**config.mk**
```make
export PLATFORM = asap7
export DESIGN_NAME = pe_os_lane
export DESIGN_NICKNAME = d
export VERILOG_FILES = /design/src/rtl/pe_pkg.sv /design/src/rtl/pe_dot_lane.sv /design/src/rtl/pe_os_lane.sv
export SDC_FILE = /design/constraint.sdc
export NUM_CORES = 2
export LEC_CHECK = 0
export ABC_AREA = 1
export CELL_PAD_IN_SITES_DETAIL_PLACEMENT = 2
export CELL_PAD_IN_SITES_GLOBAL_PLACEMENT = 2
export CORE_ASPECT_RATIO = 1.1
export CORE_MARGIN = 1
export CORE_UTILIZATION = 33
export CORNER = TC
export DETAILED_ROUTE_END_ITERATION = 16
export DONT_BUFFER_PORTS = 1
export HOLD_SLACK_MARGIN = 6.0
export PLACE_DENSITY_LB_ADDON = 0.25
export SYNTH_ARGS = -nofsm -noshare
export SYNTH_HDL_FRONTEND = slang
export SYNTH_SLANG_ARGS = --single-unit
```
**constraint.sdc**
```tcl
# times in ps, capacitances in fF
create_clock -name clk -period 1510 [get_ports clk]
set_input_delay 0 -clock clk [delete_from_list [all_inputs] [get_ports clk]]
set_output_delay 0 -clock clk [all_outputs]
set_load 0.5 [all_outputs]
```
**src/rtl/pe_pkg.sv**
```systemverilog
// Shared definitions for the output-stationary systolic PE: data-type and precision
// encodings, the result-chain record and a width-generic saturating adder.
package pe_pkg;

  localparam logic PE_DATA_TYPE_A = 1'b0;
  localparam logic PE_DATA_TYPE_C = 1'b1;
  localparam logic PRECISION_INT8 = 1'b0;
  localparam logic PRECISION_INT4 = 1'b1;

  // Widest accumulator supported; ACC_W must be strictly smaller.
  localparam int SAT_MAX_W = 64;

  typedef struct packed {
    logic                 valid;
    logic [SAT_MAX_W-1:0] data;
  } res_chain_t;

  typedef struct packed {
    logic                 sat;
    logic [SAT_MAX_W-1:0] sum;
  } sat_res_t;

  // Adds two sign-extended operands and clamps the sum to the signed range of w bits.
  function automatic sat_res_t sat_add(input logic signed [SAT_MAX_W-1:0] a,
                                       input logic signed [SAT_MAX_W-1:0] b,
                                       input int                          w);
    logic signed [SAT_MAX_W:0] full;
    logic signed [SAT_MAX_W:0] one;
    logic signed [SAT_MAX_W:0] hi;
    logic signed [SAT_MAX_W:0] lo;
    sat_res_t                  r;
    one    = '0;
    one[0] = 1'b1;
    hi     = (one << (w - 1)) - one;
    lo     = -(one << (w - 1));
    full   = {a[SAT_MAX_W-1], a} + {b[SAT_MAX_W-1], b};
    r.sat  = 1'b0;
    r.sum  = full[SAT_MAX_W-1:0];
    if (full > hi) begin
      r.sat = 1'b1;
      r.sum = hi[SAT_MAX_W-1:0];
    end else if (full < lo) begin
      r.sat = 1'b1;
      r.sum = lo[SAT_MAX_W-1:0];
    end
    return r;
  endfunction

endpackage

```
**src/rtl/pe_dot_lane.sv**
```systemverilog
// Combinational LANES-wide signed dot product; int4 mode treats every byte as two
// signed nibbles (low nibble first) and sums all 2*LANES nibble products.
module pe_dot_lane
  import pe_pkg::*;
#(
  parameter int LANES  = 4,
  parameter int ELEM_W = 8,
  parameter int OUT_W  = 32
) (
  input  logic        [LANES*ELEM_W-1:0] a_i,
  input  logic        [LANES*ELEM_W-1:0] b_i,
  input  logic                           prec_i,
  output logic signed [OUT_W-1:0]        dot_o
);

  localparam int HW = ELEM_W / 2;
  localparam int PW = 2 * ELEM_W;

  logic signed [PW-1:0]     p8;
  logic signed [ELEM_W-1:0] p4_lo;
  logic signed [ELEM_W-1:0] p4_hi;
  logic signed [OUT_W-1:0]  sum8;
  logic signed [OUT_W-1:0]  sum4;

  always_comb begin
    sum8  = '0;
    sum4  = '0;
    p8    = '0;
    p4_lo = '0;
    p4_hi = '0;
    for (int i = 0; i < LANES; i++) begin
      p8    = PW'($signed(a_i[i*ELEM_W +: ELEM_W])) * PW'($signed(b_i[i*ELEM_W +: ELEM_W]));
      p4_lo = ELEM_W'($signed(a_i[i*ELEM_W +: HW])) * ELEM_W'($signed(b_i[i*ELEM_W +: HW]));
      p4_hi = ELEM_W'($signed(a_i[i*ELEM_W+HW +: HW])) * ELEM_W'($signed(b_i[i*ELEM_W+HW +: HW]));
      sum8  = sum8 + OUT_W'(p8);
      sum4  = sum4 + OUT_W'(p4_lo) + OUT_W'(p4_hi);
    end
    dot_o = (prec_i == PRECISION_INT4) ? sum4 : sum8;
  end

endmodule

```
**src/rtl/pe_os_lane.sv**
```systemverilog
// Output-stationary systolic PE with C preload and a token-driven result drain chain.
// Optional macro PE_OS_SAT_EN: saturating accumulation (first saturation sets err_o).
module pe_os_lane
  import pe_pkg::*;
#(
  parameter int X        = 0,
  parameter int Y        = 0,
  parameter int SARRAY_W = 4,
  parameter int LANES    = 4,
  parameter int ELEM_W   = 8,
  parameter int ACC_W    = 32,
  parameter int CNT_W    = 4
) (
  input  logic                      clk,
  input  logic                      rst,
  input  logic                      top_data_valid_i,
  input  logic [CNT_W-1:0]          top_data_cnt_i,
  input  logic [LANES*ELEM_W-1:0]   top_data_i,
  input  logic                      top_storec_valid_i,
  input  logic                      top_res_valid_i,
  input  logic [ACC_W-1:0]          top_res_i,
  input  logic                      left_data_valid_i,
  input  logic [CNT_W-1:0]          left_data_cnt_i,
  input  logic                      left_data_type_i,
  input  logic                      left_precision_i,
  input  logic [LANES*ELEM_W-1:0]   left_data_i,
  output logic                      bot_data_valid_o,
  output logic [CNT_W-1:0]          bot_data_cnt_o,
  output logic [LANES*ELEM_W-1:0]   bot_data_o,
  output logic                      bot_storec_valid_o,
  output logic                      bot_res_valid_o,
  output logic [ACC_W-1:0]          bot_res_o,
  output logic                      right_data_valid_o,
  output logic [CNT_W-1:0]          right_data_cnt_o,
  output logic                      right_data_type_o,
  output logic                      right_precision_o,
  output logic [LANES*ELEM_W-1:0]   right_data_o,
  output logic                      err_o
);

  localparam int                DW     = LANES * ELEM_W;
  localparam logic [CNT_W-1:0]  MY_CNT = CNT_W'(SARRAY_W - 1 - X);
  // Row position is implied by where the token arrives; the PE itself never needs it.
  localparam int                unused_row_idx = Y;

  logic signed [ACC_W-1:0] acc_q, acc_d;
  logic                    err_q, err_d;
  logic [1:0]              tok_q, tok_d;
  logic                    bot_v_q, bot_v_d;
  logic [CNT_W-1:0]        bot_cnt_q, bot_cnt_d;
  logic [DW-1:0]           bot_data_q, bot_data_d;
  logic                    right_v_q, right_v_d;
  logic [CNT_W-1:0]        right_cnt_q, right_cnt_d;
  logic                    right_type_q, right_type_d;
  logic                    right_prec_q, right_prec_d;
  logic [DW-1:0]           right_data_q, right_data_d;
  logic                    res_v_q;
  logic [ACC_W-1:0]        res_q;

  logic signed [ACC_W-1:0] dot;
  logic signed [ACC_W-1:0] mac_sum;
  logic signed [ACC_W-1:0] acc_upd;
  logic                    a_valid, is_c, c_hit, mac_fire, fwd_right;
  logic                    lone, collision, sat_evt;
  res_chain_t              res_d;

  pe_dot_lane #(
    .LANES  (LANES),
    .ELEM_W (ELEM_W),
    .OUT_W  (ACC_W)
  ) u_dot (
    .a_i    (left_data_i),
    .b_i    (top_data_i),
    .prec_i (left_precision_i),
    .dot_o  (dot)
  );

`ifdef PE_OS_SAT_EN
  sat_res_t sat_r;
  logic [SAT_MAX_W-ACC_W-1:0] unused_sat_hi;
  assign sat_r         = sat_add(SAT_MAX_W'(acc_q), SAT_MAX_W'(dot), ACC_W);
  assign mac_sum       = sat_r.sum[ACC_W-1:0];
  assign sat_evt       = mac_fire && sat_r.sat;
  assign unused_sat_hi = sat_r.sum[SAT_MAX_W-1:ACC_W];
`else
  assign mac_sum = acc_q + dot;
  assign sat_evt = 1'b0;
`endif

  logic [SAT_MAX_W-ACC_W-1:0] unused_res_hi;
  assign unused_res_hi = res_d.data[SAT_MAX_W-1:ACC_W];

  always_comb begin
    a_valid   = left_data_valid_i && (left_data_type_i == PE_DATA_TYPE_A);
    is_c      = left_data_valid_i && (left_data_type_i == PE_DATA_TYPE_C);
    c_hit     = is_c && (left_data_cnt_i == MY_CNT);
    mac_fire  = top_data_valid_i && a_valid;
    lone      = (top_data_valid_i && !a_valid) || (a_valid && !top_data_valid_i);
    fwd_right = mac_fire || (is_c && !c_hit);

    // The drain snapshot includes a MAC landing in the same cycle.
    acc_upd = mac_fire ? mac_sum : acc_q;
    if (c_hit) begin
      acc_d = $signed(left_data_i[ACC_W-1:0]);
    end else if (top_storec_valid_i) begin
      acc_d = '0;
    end else begin
      acc_d = acc_upd;
    end

    res_d     = '0;
    collision = 1'b0;
    if (top_storec_valid_i) begin
      res_d.valid = 1'b1;
      res_d.data  = SAT_MAX_W'(acc_upd);
      collision   = top_res_valid_i;
    end else begin
      res_d.valid = top_res_valid_i;
      res_d.data  = SAT_MAX_W'(top_res_i);
    end

    tok_d = {tok_q[0], top_storec_valid_i};
    err_d = err_q | lone | collision | sat_evt;

    bot_v_d      = mac_fire;
    bot_cnt_d    = mac_fire ? top_data_cnt_i : bot_cnt_q;
    bot_data_d   = mac_fire ? top_data_i : bot_data_q;
    right_v_d    = fwd_right;
    right_cnt_d  = fwd_right ? left_data_cnt_i : right_cnt_q;
    right_type_d = fwd_right ? left_data_type_i : right_type_q;
    right_prec_d = fwd_right ? left_precision_i : right_prec_q;
    right_data_d = fwd_right ? left_data_i : right_data_q;
  end

  always_ff @(posedge clk) begin
    if (rst) begin
      acc_q        <= '0;
      err_q        <= 1'b0;
      tok_q        <= '0;
      bot_v_q      <= 1'b0;
      bot_cnt_q    <= '0;
      bot_data_q   <= '0;
      right_v_q    <= 1'b0;
      right_cnt_q  <= '0;
      right_type_q <= 1'b0;
      right_prec_q <= 1'b0;
      right_data_q <= '0;
      res_v_q      <= 1'b0;
      res_q        <= '0;
    end else begin
      acc_q        <= acc_d;
      err_q        <= err_d;
      tok_q        <= tok_d;
      bot_v_q      <= bot_v_d;
      bot_cnt_q    <= bot_cnt_d;
      bot_data_q   <= bot_data_d;
      right_v_q    <= right_v_d;
      right_cnt_q  <= right_cnt_d;
      right_type_q <= right_type_d;
      right_prec_q <= right_prec_d;
      right_data_q <= right_data_d;
      res_v_q      <= res_d.valid;
      res_q        <= res_d.data[ACC_W-1:0];
    end
  end

  assign bot_data_valid_o   = bot_v_q;
  assign bot_data_cnt_o     = bot_cnt_q;
  assign bot_data_o         = bot_data_q;
  assign bot_storec_valid_o = tok_q[1];
  assign bot_res_valid_o    = res_v_q;
  assign bot_res_o          = res_q;
  assign right_data_valid_o = right_v_q;
  assign right_data_cnt_o   = right_cnt_q;
  assign right_data_type_o  = right_type_q;
  assign right_precision_o  = right_prec_q;
  assign right_data_o       = right_data_q;
  assign err_o              = err_q;

endmodule

```
==> results.toml <==
[run_status]
status = "finished, final reports clean"

[critical_path]
crit_path_end_kind = "register"
cp_top_family = "adder cells"
arrival_ps = 1519
timing_worst_setup_path_type = "input pin to register"
cp_slowest_stage_delay_ps = 81
required_ps = 1575
start_kind = "input pin"
path_common_cell = "FAx1"
path_buf_inv = 14
crit_path_top_delay_cell = "FAx1"
crit_fanout = 9

[synth]
ys_types = 46
ys.warnings.count = 1
syn-num-nets = 3986
syn_area_sq_um = 379
postSynthCellCount = 3495
ys_seq_area_share_pct = 11.1
synth-main-ff-cell = "DFFHQNx1"
synth_area_per_cell_sq_um = 0.108
synth-async-reset-ratio_pct = 0
ys_ff_latch = 144

[clock_network]
path_clk_slew_ps = 15
insertion_delay_ps = 93
tritoncts = "built"
cts.sinks = 144
ctsHtreeMaxLevel = 4
root_buffer = "BUFx8"
numCtsBuffers = 17
cts_buffer_depth = 2

[layout]
final_layout_size_suffix_gt1_share_pct = 43.9
mostFrequentLayoutCell = "INVx1"
area_growth_pct = 18.4
multi_input_area_sq_um = 285
final_net_count = 4660
antenna_cells = 0
seq_area_sq_um = 42.0
fillCellCount = 7661
stdcell_area_sq_um = 449
layout_common_cells = "937 x INVx1, 586 x BUFx2, 379 x FAx1"

[place]
post-dp-hpwl_um = 10000
placed_cell_area_sq_um = 393
portBuffers = 0
globalplace.congestion = 0.583

[worst_hold_path]
worst_hold_path_type = "input pin to register"

[die]
die_h_um = 37.5
ios = 223
die_w_um = 34.3
initial_core_util_pct = 33.2
core.rowCount = 131
core_area_sq_um = 1140
dieArea_sq_um = 1290

[sta]
period_share_pct = 96.3
fmax_mhz = 688
worst_pin_slew_ps = 272
setup_viol = 0
rsz0062_at_grt = "true"
period_needed_ps = 1454
max_slew_margin_pct = 15.1
finClkSkew_ps = 21.2
finalHoldViolations = 0
drv_slew = 0

[job]
cap_violations = 0

[routing]
vias = 31000
antenna_left = 0
via_per_inst = 6.87
wl_m4_um = 863
drtPass1Iterations = 4
wl_m2_um = 4780
route.detailed.drc = 0
detail_route.wl_per_cell_um = 3.05
totalWireLength_um = 13800
drtIter0Drc = 517
m3WireLength_um = 7760

[global_route]
grt_overflow_total = 0
grt_pass1_wl_um = 19600
grt_pass1_vias = 30300
track_usage_pct = 12.8
grt_max_degree = 76
-- worst min-delay path, stage by stage --
cell and delay [ps]:
BUFx2 15, BUFx8 32, OR3x1 27, AOI21x1 9
BUFx2 18
-- state kept, by name, indices dropped and copies added, names as in the netlist --
register and flops:
bot_data_cnt_o 4, bot_data_o 32, right_precision_o 1, tok_q 2
right_data_type_o 1, right_data_cnt_o 4, bot_res_o 32, acc_q 32
right_data_valid_o 1, bot_data_valid_o 1, err_o 1, right_data_o 32
bot_res_valid_o 1
-- layout make-up --
type	count	area share (%)
timing repair buffer	784	13.4
inverter	961	9.47
sequential	144	9.36
tap	328	2.13
clock inverter	14	0.692
multi-input combinational	2261	63.6
clock buffer	18	1.28
-- cells by family (layout without fill, tap and decap cells) --
| kind of cell | Yosys count | in the layout | share of synthesized area, % |
|---|---|---|---|
| xor+xnor | 357 | 357 | 15.1 |
| fa+ha+maj | 402 | 402 | 21.2 |
| compound gates | 627 | 627 | 17.8 |
| flops | 144 | 144 | 11.1 |
| simple gates | 875 | 875 | 21.1 |
| buf+inv | 1090 | 1777 | 13.8 |
-- repair_timing --
item,CTS,global route
setup endpoints to repair,0,30
hold buffers,582,5
endpoints found under the hold margin,143,5
setup buffers,0,32
-- synthesized netlist by cell type, types with 11 or more instances --
| cell | n | area (sq um) |
|---|---|---|
| AND2x2 | 312 | 27.3 |
| AND3x1 | 46 | 4.02 |
| AO21x1 | 128 | 11.2 |
| AO22x1 | 11 | 1.44 |
| AO32x1 | 22 | 2.57 |
| AOI21x1 | 111 | 12.9 |
| BUFx2 | 118 | 8.60 |
| DFFHQNx1 | 144 | 42.0 |
| FAx1 | 379 | 77.4 |
| INVx1 | 945 | 41.3 |
| INVx2 | 14 | 0.816 |
| MAJx2 | 23 | 3.02 |
| NAND2x1 | 175 | 15.3 |
| NAND2x2 | 13 | 1.90 |
| NOR2x1 | 240 | 21.0 |
| OA21x2 | 229 | 23.4 |
| OAI21x1 | 87 | 10.1 |
| OR2x2 | 21 | 1.84 |
| OR3x1 | 25 | 2.19 |
| XNOR2x2 | 48 | 7.70 |
| XOR2x2 | 306 | 49.1 |
-- final timing paths --
path / start / cells past startpoint / endpoint / slack [ps]
min: top_storec_valid_i / 5 / acc_q[12] / 6
min reg2reg: tok_q[0] / 1 / tok_q[1] / 55
max: top_data_i[18] / 50 / bot_res_o[19] / 56
max reg2reg: acc_q[0] / 28 / bot_res_o[19] / 838
-- through the flow --
stage          hold WS, ps  setup TNS, ps  instances  setup slack [ps]  utilization (%)
2_1_floorplan         7.00              0       3495              4.22                -
3_3_place_gp         0.769           -948       3859             -50.2             34.5
3_5_place_dp        -0.583          -1346       3859             -65.7             34.5
4_1_cts               6.07              0       4473              9.12             39.0
5_1_grt               6.08          -18.6       4510             -5.21             39.3
6_report              5.81              0       4510              55.6             39.3
-- layer usage --
metal,vias up,global-route usage (%)
M5,2,2.20
M6,0,0
M3,1345,30.8
M7,-,0
M2,18500,25.9
M1,10900,-
M4,246,2.25
Power is not shown: default switching activity piles up to over one toggle a cycle in this logic, so the estimate is an artifact.
